==> src/rtl/params_pkg.sv <==
// Shared types and default widths for the fetch stage.
package params_pkg;

  localparam int unsigned ADDR_W         = 32;
  localparam int unsigned INSTR_W        = 32;
  localparam int unsigned IBUF_DEPTH_DEF = 2;
  localparam logic [ADDR_W-1:0] RESET_PC_DEF = 32'h0000_1000;

  typedef enum logic [1:0] {
    IDLE      = 2'd0,
    WAIT_RESP = 2'd1,
    DRAIN     = 2'd2
  } fetch_state_t;

  typedef struct packed {
    logic [INSTR_W-1:0] instr;
    logic [ADDR_W-1:0]  pc;
  } ibuf_entry_t;

endpackage

==> src/rtl/fetch_ibuf.sv <==
// Instruction buffer: small synchronous FIFO with flush and occupancy count.
module fetch_ibuf
  import params_pkg::*;
#(
  parameter int unsigned DEPTH = IBUF_DEPTH_DEF,
  parameter type entry_t = ibuf_entry_t
) (
  input  logic                   clk_i,
  input  logic                   rst_ni,
  input  logic                   flush_i,
  input  logic                   push_i,
  input  entry_t                 push_data_i,
  input  logic                   pop_i,
  output entry_t                 head_o,
  output logic [$clog2(DEPTH):0] count_o
);

  localparam int unsigned PTR_W = $clog2(DEPTH);
  localparam int unsigned CNT_W = PTR_W + 1;

  entry_t           mem_q [DEPTH];
  logic [PTR_W-1:0] wr_ptr_q;
  logic [PTR_W-1:0] rd_ptr_q;
  logic [CNT_W-1:0] count_q;
  logic             do_push;
  logic             do_pop;

  assign do_pop  = pop_i && (count_q != '0);
  assign do_push = push_i && ((count_q != CNT_W'(DEPTH)) || do_pop);
  assign head_o  = mem_q[rd_ptr_q];
  assign count_o = count_q;

  // Pointer and occupancy tracking; flush empties the buffer.
  always_ff @(posedge clk_i or negedge rst_ni) begin
    if (!rst_ni) begin
      wr_ptr_q <= '0;
      rd_ptr_q <= '0;
      count_q  <= '0;
    end else if (flush_i) begin
      wr_ptr_q <= '0;
      rd_ptr_q <= '0;
      count_q  <= '0;
    end else begin
      if (do_push) wr_ptr_q <= wr_ptr_q + PTR_W'(1);
      if (do_pop)  rd_ptr_q <= rd_ptr_q + PTR_W'(1);
      case ({do_push, do_pop})
        2'b10:   count_q <= count_q + CNT_W'(1);
        2'b01:   count_q <= count_q - CNT_W'(1);
        default: count_q <= count_q;
      endcase
    end
  end

  // Entry storage; cleared on reset so the head reads zero out of reset.
  always_ff @(posedge clk_i or negedge rst_ni) begin
    if (!rst_ni) begin
      for (int unsigned i = 0; i < DEPTH; i++) mem_q[i] <= '0;
    end else if (do_push && !flush_i) begin
      mem_q[wr_ptr_q] <= push_data_i;
    end
  end

endmodule

==> src/rtl/fetch_stage.sv <==
// Instruction fetch stage: single-outstanding memory requester feeding decode
// through a small buffer, with redirect/flush handling.
// Optional FETCH_STATS_EN adds saturating fetch/stall/flush counters.
module fetch_stage
  import params_pkg::*;
#(
  parameter int unsigned             ADDR_WIDTH  = ADDR_W,
  parameter int unsigned             INSTR_WIDTH = INSTR_W,
  parameter logic [ADDR_WIDTH-1:0]   RESET_PC    = ADDR_WIDTH'(RESET_PC_DEF),
  parameter int unsigned             IBUF_DEPTH  = IBUF_DEPTH_DEF
) (
  input  logic                   clk_i,
  input  logic                   rst_ni,
  input  logic                   stall_fetch_i,
  input  logic                   redirect_i,
  input  logic [ADDR_WIDTH-1:0]  redirect_pc_i,
  output logic                   imem_req_o,
  output logic [ADDR_WIDTH-1:0]  imem_addr_o,
  input  logic                   imem_gnt_i,
  input  logic                   imem_rvalid_i,
  input  logic [INSTR_WIDTH-1:0] imem_rdata_i,
  output logic                   dec_valid_o,
  output logic [INSTR_WIDTH-1:0] dec_instr_o,
  output logic [ADDR_WIDTH-1:0]  dec_pc_o
`ifdef FETCH_STATS_EN
  ,
  output logic [31:0]            stat_fetched_o,
  output logic [31:0]            stat_stall_cycles_o,
  output logic [31:0]            stat_flushes_o
`endif
);

  localparam int unsigned CNT_W = $clog2(IBUF_DEPTH) + 1;

  fetch_state_t          state_q, state_d;
  logic [ADDR_WIDTH-1:0] pc_q, pc_d;
  logic [ADDR_WIDTH-1:0] req_pc_q, req_pc_d;
  logic [CNT_W-1:0]      ibuf_count;
  logic                  slot_free;
  logic                  grant;
  logic                  push;
  logic                  pop;
  logic                  flush;
  ibuf_entry_t           push_entry;
  ibuf_entry_t           head;

  assign slot_free   = ibuf_count < CNT_W'(IBUF_DEPTH);
  assign imem_req_o  = rst_ni && (state_q == IDLE) && slot_free && !redirect_i;
  assign imem_addr_o = pc_q;
  assign grant       = imem_req_o && imem_gnt_i;
  assign dec_valid_o = (ibuf_count != '0) && !redirect_i;
  assign pop         = dec_valid_o && !stall_fetch_i;
  assign dec_instr_o = INSTR_WIDTH'(head.instr);
  assign dec_pc_o    = ADDR_WIDTH'(head.pc);
  assign push_entry  = '{instr: INSTR_W'(imem_rdata_i), pc: ADDR_W'(req_pc_q)};

  // State, fetch PC and in-flight request PC registers.
  always_ff @(posedge clk_i or negedge rst_ni) begin
    if (!rst_ni) begin
      state_q  <= IDLE;
      pc_q     <= RESET_PC;
      req_pc_q <= '0;
    end else begin
      state_q  <= state_d;
      pc_q     <= pc_d;
      req_pc_q <= req_pc_d;
    end
  end

  // Next-state: redirect wins; an orphaned in-flight response is drained.
  always_comb begin
    state_d  = state_q;
    pc_d     = pc_q;
    req_pc_d = req_pc_q;
    push     = 1'b0;
    flush    = 1'b0;
    if (redirect_i) begin
      flush = 1'b1;
      pc_d  = {redirect_pc_i[ADDR_WIDTH-1:2], 2'b00};
      case (state_q)
        IDLE:      state_d = grant ? DRAIN : IDLE;
        WAIT_RESP: state_d = imem_rvalid_i ? IDLE : DRAIN;
        DRAIN:     state_d = imem_rvalid_i ? IDLE : DRAIN;
        default:   state_d = IDLE;
      endcase
    end else begin
      case (state_q)
        IDLE: begin
          if (grant) begin
            state_d  = WAIT_RESP;
            req_pc_d = pc_q;
            pc_d     = pc_q + ADDR_WIDTH'(4);
          end
        end
        WAIT_RESP: begin
          if (imem_rvalid_i) begin
            push    = 1'b1;
            state_d = IDLE;
          end
        end
        DRAIN: begin
          if (imem_rvalid_i) state_d = IDLE;
        end
        default: state_d = IDLE;
      endcase
    end
  end

  fetch_ibuf #(
    .DEPTH   (IBUF_DEPTH),
    .entry_t (ibuf_entry_t)
  ) u_ibuf (
    .clk_i       (clk_i),
    .rst_ni      (rst_ni),
    .flush_i     (flush),
    .push_i      (push),
    .push_data_i (push_entry),
    .pop_i       (pop),
    .head_o      (head),
    .count_o     (ibuf_count)
  );

`ifdef FETCH_STATS_EN
  logic [31:0] fetched_q;
  logic [31:0] stall_cycles_q;
  logic [31:0] flushes_q;

  // Saturating event counters.
  always_ff @(posedge clk_i or negedge rst_ni) begin
    if (!rst_ni) begin
      fetched_q      <= '0;
      stall_cycles_q <= '0;
      flushes_q      <= '0;
    end else begin
      if (push && (fetched_q != '1))                             fetched_q      <= fetched_q + 32'd1;
      if (dec_valid_o && stall_fetch_i && (stall_cycles_q != '1)) stall_cycles_q <= stall_cycles_q + 32'd1;
      if (redirect_i && (flushes_q != '1))                       flushes_q      <= flushes_q + 32'd1;
    end
  end

  assign stat_fetched_o      = fetched_q;
  assign stat_stall_cycles_o = stall_cycles_q;
  assign stat_flushes_o      = flushes_q;
`endif

endmodule

==> config.mk <==
export PLATFORM = asap7
export DESIGN_NAME = fetch_stage
export DESIGN_NICKNAME = d
export VERILOG_FILES = /design/src/rtl/params_pkg.sv /design/src/rtl/fetch_ibuf.sv /design/src/rtl/fetch_stage.sv
export SDC_FILE = /design/constraint.sdc
export NUM_CORES = 1
export LEC_CHECK = 0
export ABC_AREA = 1
export BUFFER_PORTS_ARGS = -buffer_cell BUFx2_ASAP7_75t_R
export CAP_MARGIN = 20
export CORE_MARGIN = 1
export CORE_UTILIZATION = 45
export CORNER = WC
export CTS_CLUSTER_DIAMETER = 30
export CTS_CLUSTER_SIZE = 16
export DETAILED_ROUTE_END_ITERATION = 12
export PLACE_DENSITY = 0.68
export SLEW_MARGIN = 20
export SYNTH_ARGS = -nofsm -noshare
export SYNTH_HDL_FRONTEND = slang
export SYNTH_HIERARCHICAL = 1
export SYNTH_MINIMUM_KEEP_SIZE = 0
export SYNTH_SLANG_ARGS = --single-unit
==> constraint.sdc <==
# times in ps, capacitances in fF
create_clock -name clk_i -period 470 [get_ports clk_i]
set_input_delay 47 -clock clk_i [delete_from_list [all_inputs] [get_ports clk_i]]
set_output_delay 47 -clock clk_i [all_outputs]
set_load 2 [all_outputs]
## Yosys cells after proc, flatten, opt, wreduce, memory -nomap -nowiden

Index checks and enable logic that the tools add are counted.
W data, S select, Z words.

- $lt $le $gt $ge: 4
- Bitwise operators: 3
- Muxes and demuxes: 26
- Equal/unequal tests: 7
- Reduce and logical (&&, ||, !) cells: 25
- Add/subtract/negate cells: 5

Operators by type and width:

| kind | count |
|---|---|
| $mux W64 | 4 |
| $bwmux W128 | 1 |
| $mux W32 | 3 |
| $demux W64 S1 | 1 |
| $add A32 B3 Y32 const B | 1 |
| $mux W2 | 6 |
| $pmux W2 S2 | 3 |
| $logic_and A1 B1 Y1 | 10 |
| $reduce_bool A2 Y1 | 5 |
| $mux W1 | 8 |
| $eq A2 B1 Y1 const B | 2 |
| $eq A2 B2 Y1 const B | 2 |
| $ge A2 B2 Y1 const B | 2 |
| $not A1 Y2 | 2 |
| $reduce_and A2 Y1 | 2 |
| $logic_not A1 Y1 | 3 |
| $ne A3 B1 Y1 const B | 1 |
| $ne A3 B3 Y1 const B | 1 |
| $reduce_and A3 Y1 | 1 |
| $reduce_bool A3 Y1 | 1 |
| $add A1 B1 Y1 const B | 2 |
| $add A2 B1 Y2 const B | 1 |
| $logic_not A2 Y1 | 1 |
| $lt A2 B1 Y1 const B | 1 |
| 6 further kinds | 6 |

- Output and inout bits: 98
- Bits in registers: 198
- Word-level logic and storage cells: 80

## Logic depth before layout (Yosys ltp)

Gate-level depths: netlist (run 1).

- Depth after elaboration: 9
- Gate-level depth with buffers: 10

## Hierarchy

The synthesis (run 1) kept the hierarchy.

Modules (own cells, without submodules):

| module | times used | area an instance (µm²) | seq. area each (µm²) | cells each |
|---|---|---|---|---|
| fetch_ibuf | 1 | 96.753 | 50.039 | 592 |
| fetch_stage | 1 | 57.926 | 23.503 | 440 |

## Least setup slack after synthesis (run 1)

Ideal clock, no wire load.

- Kind: register -> register
- Start point: register u_ibuf.count_q[1] (netlist: u_ibuf/count_o[1])
- End point: register u_ibuf/mem_q[70] (netlist name)
- Path slack: 12.3 ps
- Arrival: 423.8 ps
- Stages on the path, launching flop included: 10
- Required time: 436.1 ps
- Clock period less this slack: 457.7 ps
- Cells stage by stage: DFFASRHQNx1 > INVx4 > OA21x2 > AND2x2 > OAI21x1 > NOR2x2 > BUFx12f > BUFx12f > NOR2x1 > AO21x2

- Longest elaborated chain between the ends: 7

RTL lines:

| element | RTL line | text |
|---|---|---|
| start: declaration | fetch_ibuf.sv:24 | `logic [CNT_W-1:0] count_q;` |
| start signal: assignment | fetch_ibuf.sv:47 | `2'b10: count_q <= count_q + CNT_W'(1);` |
| start signal: assignment | fetch_ibuf.sv:48 | `2'b01: count_q <= count_q - CNT_W'(1);` |
| start signal: assignment | fetch_ibuf.sv:49 | `default: count_q <= count_q;` |
| $reduce_bool A2 Y1 | fetch_stage.sv:51 | `assign dec_valid_o = (ibuf_count != '0) && !redirect_i;` |
| $logic_and A1 B1 Y1 | fetch_stage.sv:51 |  |
| named net dec_valid_o | fetch_stage.sv:22 | `output logic dec_valid_o,` |
| $logic_and A1 B1 Y1 | fetch_stage.sv:52 | `assign pop = dec_valid_o && !stall_fetch_i;` |
| named net pop | fetch_stage.sv:42 | `logic pop;` |
| $logic_and A1 B1 Y1 | fetch_ibuf.sv:28 | `assign do_pop = pop_i && (count_q != '0);` |
| $logic_or A1 B1 Y1 | fetch_ibuf.sv:29 | `assign do_push = push_i && ((count_q != CNT_W'(DEPTH)) \|\| do_pop);` |
| $logic_and A1 B1 Y1 | fetch_ibuf.sv:29 |  |
| $logic_and A1 B1 Y1 | fetch_ibuf.sv:58 | `end else if (do_push && !flush_i) begin` |
| end signal: indexed assignment | fetch_ibuf.sv:59 | `mem_q[wr_ptr_q] <= push_data_i;` |
| end: declaration | fetch_ibuf.sv:21 | `entry_t mem_q [DEPTH];` |

The timed path passes the listed nets, and every way through them passes these cells.
A chain may end at the register's enable or synchronous reset.

## Worst setup path in the final report (run 1)

- Start point: register u_ibuf.count_q[1] (netlist: u_ibuf/count_o[1])
- End point: register u_ibuf/mem_q[18] (netlist name)

- Longest elaborated chain between the ends: 7

RTL lines:

| element | RTL line |
|---|---|
| $reduce_bool A2 Y1 | fetch_stage.sv:51 |
| $logic_and A1 B1 Y1 | fetch_stage.sv:51 |
| $logic_and A1 B1 Y1 | fetch_stage.sv:52 |
| named net pop | fetch_stage.sv:42 |
| $logic_and A1 B1 Y1 | fetch_ibuf.sv:28 |
| $logic_or A1 B1 Y1 | fetch_ibuf.sv:29 |
| $logic_and A1 B1 Y1 | fetch_ibuf.sv:29 |
| $logic_and A1 B1 Y1 | fetch_ibuf.sv:58 |

The timed path passes the listed nets, and every way through them passes these cells.

==> impl_summary.txt, run 1 <==
----------------------------------------------------
[Finish]
  Share of post-route cells with drive strength above 1 ... 0.407
  Fin area ... 201 um^2
  FILL cells ... 1,836
  NumNets Final ... 1,662
  Inserted Diodes ... 0
  Area growth from synthesis to layout ... 29.7%

[Clocking]
  Clock tree from TritonCTS ... done
  Clock transition at the registers of the reported paths ... 31 ps
  Clock latency of the later-clocked register in the worst-skew pair ... 129 ps
  Clock Tree Root ... BUFx4_ASAP7_75t_R
  Number of buffers on the longest clock path ... 2
  # clock sinks ... 194
  TritonCTS buffer count ... 17
  Level count of the clock H-tree ... 4

[Power]
  Total power density per cell area ... 6340 nW/um^2
  Static leakage ... 2050 nW
  Peak ir drop on the vdd network ... 3.05 mV

[Floorplan]
  Starting density of the core ... 0.456
  Total core area ... 339 um^2
  Width of the die ... 20.5 um
  Placement row count ... 68
  Count of boundary I/O pins ... 168
  Die Area ... 422 um^2
  Die Height ... 20.5 um

[Routing]
  Detailed Route WL ... 3.12 mm
  Antenna violation net count after detailed routing ... 0
  DR DRC count ... 0
  Length of the first detailed-routing pass in iterations ... 3
  Vias post-DR ... 10,807
  Per-cell routed wire length ... 1.79 um
  Post-detailed-route via-to-cell ratio ... 6.21
  First DRT Iteration DRCs ... 330

[Worst setup path]
  Arrival time at the worst endpoint ... 554 ps
  Type of the worst setup path ... reg -> reg
  Reg2Reg Depth ... 9
  R2r startpoint ... u_ibuf/count_o[1]
  Endpoint class of the critical path ... flip-flop
  Critical path startpoint category ... flip-flop
  Setup slack of the worst register-to-register path ... 10 ps
  FF-to-FF End ... u_ibuf/mem_q[18]
  Required @ worst endpoint ... 564 ps
  Max Fanout on Critical Path ... 17

[Yosys]
  Leading cell type by number of instances after synthesis ... NOR2x1_ASAP7_75t_R
  Area share of xor/xnor cells in the synthesized design ... 0.0145
  Leading area contributor after synthesis ... DFFASRHQNx1_ASAP7_75t_R
  Adder and majority gate portion of the synthesized area ... 0
  Combinational family with the most area after synthesis ... compound AO/OA/AOI/OAI gates
  Leading post-synthesis cells by cell area ... DFFASRHQNx1_ASAP7_75t_R (48%), NOR2x1_ASAP7_75t_R (12%), AO21x2_ASAP7_75t_R (7.1%)
  Post-synth cell types ... 31
  Compound-gate portion of the synthesized area ... 0.219
  Register area share after synthesis ... 0.475
  Count of state elements after synthesis ... 194
  Post-synthesis instance area ... 155 um^2
  Synth Flop Type ... DFFASRHQNx1_ASAP7_75t_R
  Area share of the largest cell type after synthesis ... 0.475
  Simple logic cell fraction of the synthesized area ... 0.208
  Leading cell types by count after synthesis ... NOR2x1_ASAP7_75t_R (209), DFFASRHQNx1_ASAP7_75t_R (194), AO21x2_ASAP7_75t_R (107), INVx1_ASAP7_75t_R (83), AND2x2_ASAP7_75t_R (70)
  Total number of yosys warnings ... 33
  Synthesized netlist cell count ... 1,032
  Post-synth ARST share ... 1.00
  Avg Synthesized Cell Area ... 0.150 um^2

[Timing]
  Final period utilization ... 0.979
  Number of failing setup endpoints in the final timing report ... 0
  Hold Vio Cnt, Final ... 0
  Max-slew headroom at the worst pin ... 0.328
  Actual slew at the worst max-slew pin ... 215 ps
  Final count of pins violating max slew ... 0
  Setup repair after global routing missed its margin ... true
  Timing-limited maximum frequency ... 2170 MHz
  Final setup slack of the worst path ... 9.89 ps
  Time the final worst path needs with I/O delays and setup ... 460 ps
  Final clock skew ... 10.6 ps

[Place]
  Count of input and output buffers ... 163
  RePlAce Congestion ... 0.560
  Cell area after placement ... 177 um^2
  Worst-case setup slack after placement ... 14.5 ps
  Detailed-placement wirelength estimate ... 2.17 mm

[GRT]
  First-pass GRT wire length ... 4.97 mm
  Number of global-route vias before repair ... 10,013
  Largest net degree at the start of global routing ... 74
  All-Layer GR Usage ... 0.0888
  Overflow left after global routing ... 0

[Status]
  Outcome ... finished, final reports clean

[Run]
  Number of maximum-capacitance violations ... 0

[Hold path]
  Hold Path Class ... in -> async

----------------------------------------------------
==> where the power goes <==
group | switching (mW) | internal (mW) | total (mW)
Sequential | 0.0633 | 0.444 | 0.508
Combinational | 0.203 | 0.258 | 0.463
Clock | 0.155 | 0.145 | 0.301
==> worst max-delay path by stage <==
stage / start / end / slack, ps / depth (start not counted)
floorplan: u_ibuf/count_o[1] / u_ibuf/mem_q[70] / 12 / 9
global placement: u_ibuf/count_o[1] / imem_addr_o[7] / 20 / 7
detailed placement: u_ibuf/count_o[1] / imem_addr_o[9] / 15 / 7
CTS: u_ibuf/rd_ptr_q / dec_pc_o[16] / 0.4 / 5
global route: u_ibuf/rd_ptr_q / dec_instr_o[10] / -9 / 5
finish: u_ibuf/count_o[1] / u_ibuf/mem_q[18] / 10 / 9
==> state kept, by name, summed over array words and instances, names as in the netlist <==
name / count
u_ibuf/wr_ptr_q: 1
u_ibuf/count_o: 2
req_pc_q: 30
u_ibuf/rd_ptr_q: 1
state_q: 2
imem_addr_o: 30
u_ibuf/mem_q: 128
==> final cells by class <==
type	count	area [um^2]	area share
Clock buffer	19	3.75	0.0187
Sequential cell	194	73.5	0.367
Timing Repair Buffer	406	33.9	0.169
Inverter	92	4.30	0.0214
Tap cell	136	3.97	0.0198
Clock inverter	13	2.48	0.0124
Tie cell	200	8.75	0.0436
Multi-Input combinational cell	681	69.9	0.349
==> cell families after synthesis <==
| logic type | count (synthesis) |
|---|---|
| buffers and inverters | 154 |
| xor gates and xnor gates | 14 |
| and+or+nand+nor | 357 |
| other | 3 |
| AOI/OAI and AO/OA | 310 |
| DFF | 194 |
==> through the flow <==
stage / total power, mW / setup TNS, ps / cells / hold WS [ps] / utilization
6_report: 1.27 / 0 / 1741 / 6.53 / 0.592
5_1_grt: 1.32 / -190 / 1741 / 0.0942 / 0.592
4_1_cts: 1.25 / 0 / 1721 / 0.0996 / 0.577
3_5_place_dp: 0.928 / 0 / 1520 / 46.3 / 0.521
3_3_place_gp: 0.924 / 0 / 1520 / 46.2 / 0.521
2_1_floorplan: 0.818 / 0 / 1229 / 4.16 / -
==> worst max-delay path, stage by stage (launching register included) <==
cell and delay (ps):
DFFASRHQNx1_ASAP7_75t_R 105, INVx4_ASAP7_75t_R 16, OA21x2_ASAP7_75t_R 38, AND2x2_ASAP7_75t_R 33, OAI21x1_ASAP7_75t_R 43, NOR2x2_ASAP7_75t_R 44
BUFx6f_ASAP7_75t_R 49, BUFx2_ASAP7_75t_R 49, NOR2x1_ASAP7_75t_R 18, AO21x2_ASAP7_75t_R 26
==> per-layer routing <==
layer,vias up,share of wire,track usage,wire length [um]
M1,4224,-,-,-
M2,6019,0.41,0.215,1290
M3,475,0.50,0.178,1560
M4,89,0.065,0.0221,202
M5,0,0.023,0.0194,73
M6,0,0,0,0
M7,-,0,0,0
==> cell usage in the layout (no fill, tap or decap), types with 2 or more instances in the layout <==
cell type / netlist / final
BUFx2_ASAP7_75t_R: 22 / 344
NOR2x1_ASAP7_75t_R: 209 / 209
DFFASRHQNx1_ASAP7_75t_R: 194 / 194
TIEHIx1_ASAP7_75t_R: 2 / 194
AO21x2_ASAP7_75t_R: 107 / 107
INVx1_ASAP7_75t_R: 83 / 82
AOI21x1_ASAP7_75t_R: 69 / 69
AO21x1_ASAP7_75t_R: 58 / 58
NAND2x1_ASAP7_75t_R: 55 / 55
OAI21x1_ASAP7_75t_R: 46 / 46
AND2x2_ASAP7_75t_R: 70 / 42
AOI22x1_ASAP7_75t_R: 28 / 28
AND2x4_ASAP7_75t_R: 0 / 28
BUFx3_ASAP7_75t_R: 5 / 24
BUFx6f_ASAP7_75t_R: 16 / 23
BUFx10_ASAP7_75t_R: 0 / 17
XOR2x2_ASAP7_75t_R: 13 / 13
BUFx12f_ASAP7_75t_R: 13 / 7
NOR2x2_ASAP7_75t_R: 6 / 6
NAND2x2_ASAP7_75t_R: 6 / 6
TIELOx1_ASAP7_75t_R: 1 / 6
INVx2_ASAP7_75t_R: 5 / 5
INVx3_ASAP7_75t_R: 2 / 4
AND3x1_ASAP7_75t_R: 3 / 3
INVx4_ASAP7_75t_R: 2 / 3
NAND3x1_ASAP7_75t_R: 3 / 3
CKINVDCx6p67_ASAP7_75t_R: 0 / 3
INVx6_ASAP7_75t_R: 0 / 3
INVx5_ASAP7_75t_R: 0 / 3
AND4x1_ASAP7_75t_R: 3 / 2
BUFx4_ASAP7_75t_R: 0 / 2
CKINVDCx5p33_ASAP7_75t_R: 0 / 2
BUFx8_ASAP7_75t_R: 0 / 2
BUFx16f_ASAP7_75t_R: 0 / 2
BUFx4f_ASAP7_75t_R: 6 / 2
==> timing repair <==
| action | CTS | global route |
|---|---|---|
| gates cloned | 1 | 2 |
| gates resized for setup | 10 | 56 |
| hold buffers | 165 | 13 |
| setup buffers | 3 | 3 |
| endpoints found under the setup margin | 64 | 81 |
| hold endpoints to repair | 160 | 22 |
| pin swaps | 0 | 9 |
No activity file was read; power rests on OpenSTA's default activity.
==> run 2, diff against run 1 <==
Clock period 470 ps to 557 ps, I/O delays scaled along.
==> run 2 against run 1 <==
Against the previous run: first-iteration DRC count down 34%; clock power down 19%; core utilization down 3.2 points; largest power group unchanged.
==> impl_summary.txt, run 2 (synthesized netlist as in run 1, its figures left out) <==
----------------------------------------------------
[Timing]
  Max-slew headroom at the worst pin ... 0.267
  Hold Vio Cnt, Final ... 0
  Number of failing setup endpoints in the final timing report ... 0
  Final clock skew ... 8.40 ps
  Final count of pins violating max slew ... 0
  Setup repair after global routing missed its margin ... false
  Actual slew at the worst max-slew pin ... 234 ps
  Time the final worst path needs with I/O delays and setup ... 519 ps
  Final period utilization ... 0.932
  Summed negative setup slack over all endpoints ... 0 ps
  Timing-limited maximum frequency ... 1930 MHz

[Finish]
  Inserted Diodes ... 0
  Fin area ... 190 um^2
  Commonest cells after routing, fill and taps aside ... BUFx2_ASAP7_75t_R (320), NOR2x1_ASAP7_75t_R (209), DFFASRHQNx1_ASAP7_75t_R (194), TIEHIx1_ASAP7_75t_R (194), AO21x2_ASAP7_75t_R (107)
  Most common library cell in the layout ignoring fill and taps ... BUFx2_ASAP7_75t_R
  Share of post-route cells with drive strength above 1 ... 0.381
  Flip-flop count of the largest register after layout ... 128
  NumNets Final ... 1,595
  Area growth from synthesis to layout ... 22.6%
  FILL cells ... 1,816
  Register bank with the most flops ... u_ibuf/mem_q
  Final core utilization ... 0.559

[Power]
  Fraction of power spent switching nets ... 0.321
  Sw Pwr ... 0.330 mW
  Sequential share of power ... 0.414
  Peak ir drop on the vdd network ... 2.12 mV
  Internal power summed over all cells ... 0.698 mW
  Total power density per cell area ... 5430 nW/um^2
  Static leakage ... 1770 nW
  Logic gate share of total power ... 0.350
  Clock power frac ... 0.237

[Clocking]
  # clock sinks ... 194
  Clock transition at the registers of the reported paths ... 26 ps
  TritonCTS buffer count ... 17
  Post CTS Setup Buffer Count ... 0
  Clock latency of the later-clocked register in the worst-skew pair ... 127 ps
  Clock Tree Root ... BUFx4_ASAP7_75t_R
  Level count of the clock H-tree ... 4
  Number of buffers on the longest clock path ... 2
  Clock tree from TritonCTS ... done

[Worst setup path]
  Critical path startpoint category ... flip-flop
  Arrival time at the worst endpoint ... 464 ps
  Type of the worst setup path ... reg -> out
  Required @ worst endpoint ... 501 ps
  Max Fanout on Critical Path ... 27
  Setup slack of the worst register-to-register path ... 42 ps
  Endpoint class of the critical path ... output port

[Floorplan]
  Die Area ... 422 um^2
  Count of boundary I/O pins ... 168
  Starting density of the core ... 0.456
  Die Height ... 20.5 um
  Width of the die ... 20.5 um
  Total core area ... 339 um^2
  Placement row count ... 68

[GRT]
  First-pass GRT wire length ... 4.84 mm
  Largest net degree at the start of global routing ... 66
  All-Layer GR Usage ... 0.0864
  Number of global-route vias before repair ... 9,710
  Overflow left after global routing ... 0

[Routing]
  Wire length on M2 ... 1.25 mm
  Length of the first detailed-routing pass in iterations ... 4
  DR DRC count ... 0
  Detailed Route WL ... 2.96 mm
  Per-cell routed wire length ... 1.77 um
  First DRT Iteration DRCs ... 219
  Antenna violation net count after detailed routing ... 0
  Vias post-DR ... 10,424
  Sum of M4 wire segment lengths after detailed routing ... 226 um
  Post-detailed-route via-to-cell ratio ... 6.23
  M3 Routed Length ... 1.41 mm

[Place]
  Detailed-placement wirelength estimate ... 2.07 mm
  RePlAce Congestion ... 0.563
  Count of input and output buffers ... 163
  Cell area after placement ... 173 um^2

[Run]
  Number of maximum-capacitance violations ... 0

[Hold path]
  Hold Path Class ... in -> reg

[Status]
  Outcome ... finished, final reports clean

----------------------------------------------------
## run 2: cell types whose count changed in the layout (fill, tap and decap cells not counted), sizes merged
cell     change
BUF         -61
CKINVDC      -5
INV          -2
## run 2: worst paths after layout
kind | end | start | cells past startpoint
min in group asynchronous | state_q[0] | rst_ni | 5
max reg2reg | u_ibuf/mem_q[38] | u_ibuf/count_o[1] | 8
min | imem_addr_o[9] | redirect_pc_i[9] | 5
max | dec_pc_o[16] | u_ibuf/rd_ptr_q | 4
min reg2reg | u_ibuf/mem_q[85] | req_pc_q[21] | 2
max in group asynchronous | u_ibuf/mem_q[36] | rst_ni | 6
## run 2: per-stage QoR
step	std cells	worst slack [ps]	hold slack, ps	power (mW)
finish	1673	37.7	6.51	1.03
floorplan	1229	99.3	12.9	0.690
global route	1673	11.2	0.0150	1.07
CTS	1657	6.07	0.108	1.04
detailed placement	1491	55.8	70.0	0.779
global placement	1491	59.0	70.3	0.777
## run 2: routing by layer
layer / GRT usage / part of all wire / up-vias
M4: 0.0218 / 0.076 / 94
M6: 0 / 0 / 0
M1: - / - / 4089
M5: 0.0219 / 0.026 / 0
M3: 0.167 / 0.48 / 517
M7: 0 / 0 / -
M2: 0.214 / 0.42 / 5724
## run 2: layout make-up
| cell class | instances | area, um^2 | share of cell area |
|---|---|---|---|
| clock buffer | 25 | 4.42 | 0.0233 |
| clock inverter | 6 | 0.554 | 0.00292 |
| inverter | 92 | 4.29 | 0.0226 |
| multi-input combinational | 681 | 68.3 | 0.360 |
| sequential | 194 | 73.5 | 0.388 |
| tap | 136 | 3.97 | 0.0209 |
| tie | 200 | 8.75 | 0.0461 |
| timing repair buffer | 339 | 25.8 | 0.136 |
## run 2: power groups by stage
stage | Clock, mW | Combinational [mW] | Sequential, mW
finish | 0.244 | 0.360 | 0.426
detailed placement | 0 | 0.347 | 0.432
global placement | 0 | 0.345 | 0.432
global route | 0.257 | 0.381 | 0.431
CTS | 0.248 | 0.361 | 0.426
floorplan | 0 | 0.266 | 0.425
## run 2: repair_timing
action | in CTS | in global routing
resized for setup | 0 | 1
hold buffers | 135 | 14
endpoints found under the setup margin | 0 | 33
endpoints found under the hold margin | 134 | 18
## run 2: critical path: stages, from the launching register on
cell and delay [ps]:
DFFASRHQNx1_ASAP7_75t_R 116, BUFx2_ASAP7_75t_R 87, AND2x2_ASAP7_75t_R 60, AOI21x1_ASAP7_75t_R 24, BUFx2_ASAP7_75t_R 42
==> run 3, diff against run 2 <==
Settings changed: CELL_PAD_IN_SITES_DETAIL_PLACEMENT from default to 0, CELL_PAD_IN_SITES_GLOBAL_PLACEMENT from default to 1, PLACE_DENSITY 0.68 to 0.8, REMOVE_ABC_BUFFERS from default to 1.
==> run 3 against run 2 <==
Against the previous run: die area unchanged; fmax shrank 1.4%; routed wire length rose by 5.2%; clock power about the same; hold slack improved by 1.0 ps; clock skew down 0.17 ps; non-clock buffer count grew 2; final cell count grew 0.18%; worst setup slack worse by 7.6 ps; sequential cell count unchanged; clock-buffer cell count fell by 6; critical path depth stayed put; critical endpoint is now dec_instr_o[29].
==> impl_summary.txt, run 3 (synthesized netlist as in run 1, its figures left out) <==
----------------------------------------------------
[Place]
  Detailed-placement wirelength estimate ... 2.11 mm
  RePlAce Congestion ... 0.565
  Cell area after placement ... 173 um^2
  Count of input and output buffers ... 163
  Cell Count Post-Placement ... 1,489
  Worst-case setup slack after placement ... 45.6 ps

[Worst setup path]
  Type of the worst setup path ... reg -> out
  Required @ worst endpoint ... 501 ps
  FF-to-FF End ... u_ibuf/mem_q[75]
  Max Fanout on Critical Path ... 27
  Arrival time at the worst endpoint ... 471 ps
  Setup slack of the worst register-to-register path ... 30 ps
  R2r startpoint ... u_ibuf/count_o[1]
  Crit. Startpoint ... u_ibuf/rd_ptr_q
  Critical path startpoint category ... flip-flop
  Endpoint class of the critical path ... output port
  Reg2Reg Depth ... 8

[Hold path]
  Launch instance of the worst min-delay path ... redirect_pc_i[29]
  Hold Path Sink ... imem_addr_o[29]
  Hold Path Class ... in -> reg
  Number of cells on the worst hold path ... 5

[Power]
  Peak ir drop on the vdd network ... 2.54 mV
  Fraction of power spent switching nets ... 0.330
  Static leakage ... 1770 nW
  Sequential share of power ... 0.411
  Internal power summed over all cells ... 0.690 mW
  Clock power frac ... 0.239
  Sw Pwr ... 0.341 mW
  Overall power of the completed layout ... 1.03 mW
  Logic gate share of total power ... 0.349
  Total power density per cell area ... 5430 nW/um^2

[Timing]
  Number of failing setup endpoints in the final timing report ... 0
  Actual slew at the worst max-slew pin ... 219 ps
  Summed negative setup slack over all endpoints ... 0 ps
  Final clock skew ... 8.23 ps
  Final count of pins violating max slew ... 0
  Max-slew headroom at the worst pin ... 0.314
  Hold Vio Cnt, Final ... 0
  Timing-limited maximum frequency ... 1900 MHz
  Final setup slack of the worst path ... 30.1 ps
  Time the final worst path needs with I/O delays and setup ... 527 ps
  Final period utilization ... 0.946
  Setup repair after global routing missed its margin ... false
  Hold Slack ... 7.55 ps

[Finish]
  Most common library cell in the layout ignoring fill and taps ... BUFx2_ASAP7_75t_R
  Fin area ... 190 um^2
  Flip-flop count of the largest register after layout ... 128
  NumNets Final ... 1,597
  Final core utilization ... 0.561
  Commonest cells after routing, fill and taps aside ... BUFx2_ASAP7_75t_R (320), NOR2x1_ASAP7_75t_R (209), DFFASRHQNx1_ASAP7_75t_R (194), TIEHIx1_ASAP7_75t_R (194), AO21x2_ASAP7_75t_R (107)
  Area growth from synthesis to layout ... 23.0%
  Share of post-route cells with drive strength above 1 ... 0.382
  Inserted Diodes ... 0
  Register bank with the most flops ... u_ibuf/mem_q
  FILL cells ... 1,907
  Number of cells in the finished layout apart from fillers ... 1,676

[GRT]
  All-Layer GR Usage ... 0.0910
  Number of global-route vias before repair ... 10,078
  Largest net degree at the start of global routing ... 77
  Overflow left after global routing ... 0
  First-pass GRT wire length ... 5.06 mm

[Routing]
  Sum of M4 wire segment lengths after detailed routing ... 198 um
  First DRT Iteration DRCs ... 230
  Per-cell routed wire length ... 1.86 um
  M3 Routed Length ... 1.51 mm
  Wire length on M2 ... 1.31 mm
  Length of the first detailed-routing pass in iterations ... 3
  Post-detailed-route via-to-cell ratio ... 6.30
  Vias post-DR ... 10,558
  Detailed Route WL ... 3.12 mm
  DR DRC count ... 0
  Antenna violation net count after detailed routing ... 0

[Run]
  Number of maximum-capacitance violations ... 0

[Floorplan]
  Count of boundary I/O pins ... 168
  Placement row count ... 68
  Total core area ... 339 um^2
  Starting density of the core ... 0.456
  Die Height ... 20.5 um
  Die Area ... 422 um^2
  Width of the die ... 20.5 um

[Clocking]
  Clock Tree Root ... BUFx4_ASAP7_75t_R
  Clock latency of the later-clocked register in the worst-skew pair ... 128 ps
  TritonCTS buffer count ... 17
  # clock sinks ... 194
  Number of buffers on the longest clock path ... 2
  Level count of the clock H-tree ... 4
  Clock tree from TritonCTS ... done
  Clock transition at the registers of the reported paths ... 28 ps

[Status]
  Outcome ... finished, final reports clean

----------------------------------------------------
==> run 3: layout make-up <==
class	instances	area (um^2)	share of cell area
Timing Repair Buffer	341	26.3	0.138
Multi-Input combinational cell	681	68.3	0.359
Tie cell	200	8.75	0.0460
Sequential cell	194	73.5	0.386
Clock inverter	13	1.43	0.00751
Tap cell	136	3.97	0.0208
Inverter	92	4.30	0.0226
Clock buffer	19	3.78	0.0198
==> run 3: critical path: stages (launching register included) <==
cell and delay (ps):
DFFASRHQNx1_ASAP7_75t_R 119, INVx5_ASAP7_75t_R 70, BUFx3_ASAP7_75t_R 72, AOI21x1_ASAP7_75t_R 26, BUFx2_ASAP7_75t_R 38
==> run 3: power groups by stage <==
| stage | sequential [mW] | combinational [mW] | clock (mW) |
|---|---|---|---|
| after floorplan | 0.427 | 0.258 | 0 |
| after global placement | 0.431 | 0.344 | 0 |
| after global routing | 0.429 | 0.381 | 0.261 |
| final | 0.425 | 0.361 | 0.247 |
| after detailed placement | 0.431 | 0.346 | 0 |
| after CTS | 0.425 | 0.361 | 0.250 |
==> run 3: worst max path at each step <==
stage                   endpoint  slack, ps
2_1_floorplan     dec_instr_o[0]       -423
3_3_place_gp    u_ibuf/mem_q[67]         53
3_5_place_dp   u_ibuf/mem_q[113]         46
4_1_cts          dec_instr_o[13]         23
5_1_grt              dec_pc_o[0]          5
6_report         dec_instr_o[29]         30
==> run 3: per-layer routing <==
| metal | up-vias | GRT usage |
|---|---|---|
| M7 | - | 0 |
| M6 | 0 | 0 |
| M5 | 2 | 0.0243 |
| M4 | 100 | 0.0219 |
| M3 | 504 | 0.178 |
| M2 | 5858 | 0.222 |
| M1 | 4094 | - |
==> run 3: timing repair <==
item	CTS	global route
endpoints found under the hold margin	109	11
endpoints found under the setup margin	0	21
setup buffers	0	0
gates resized for setup	0	2
hold buffers	142	11
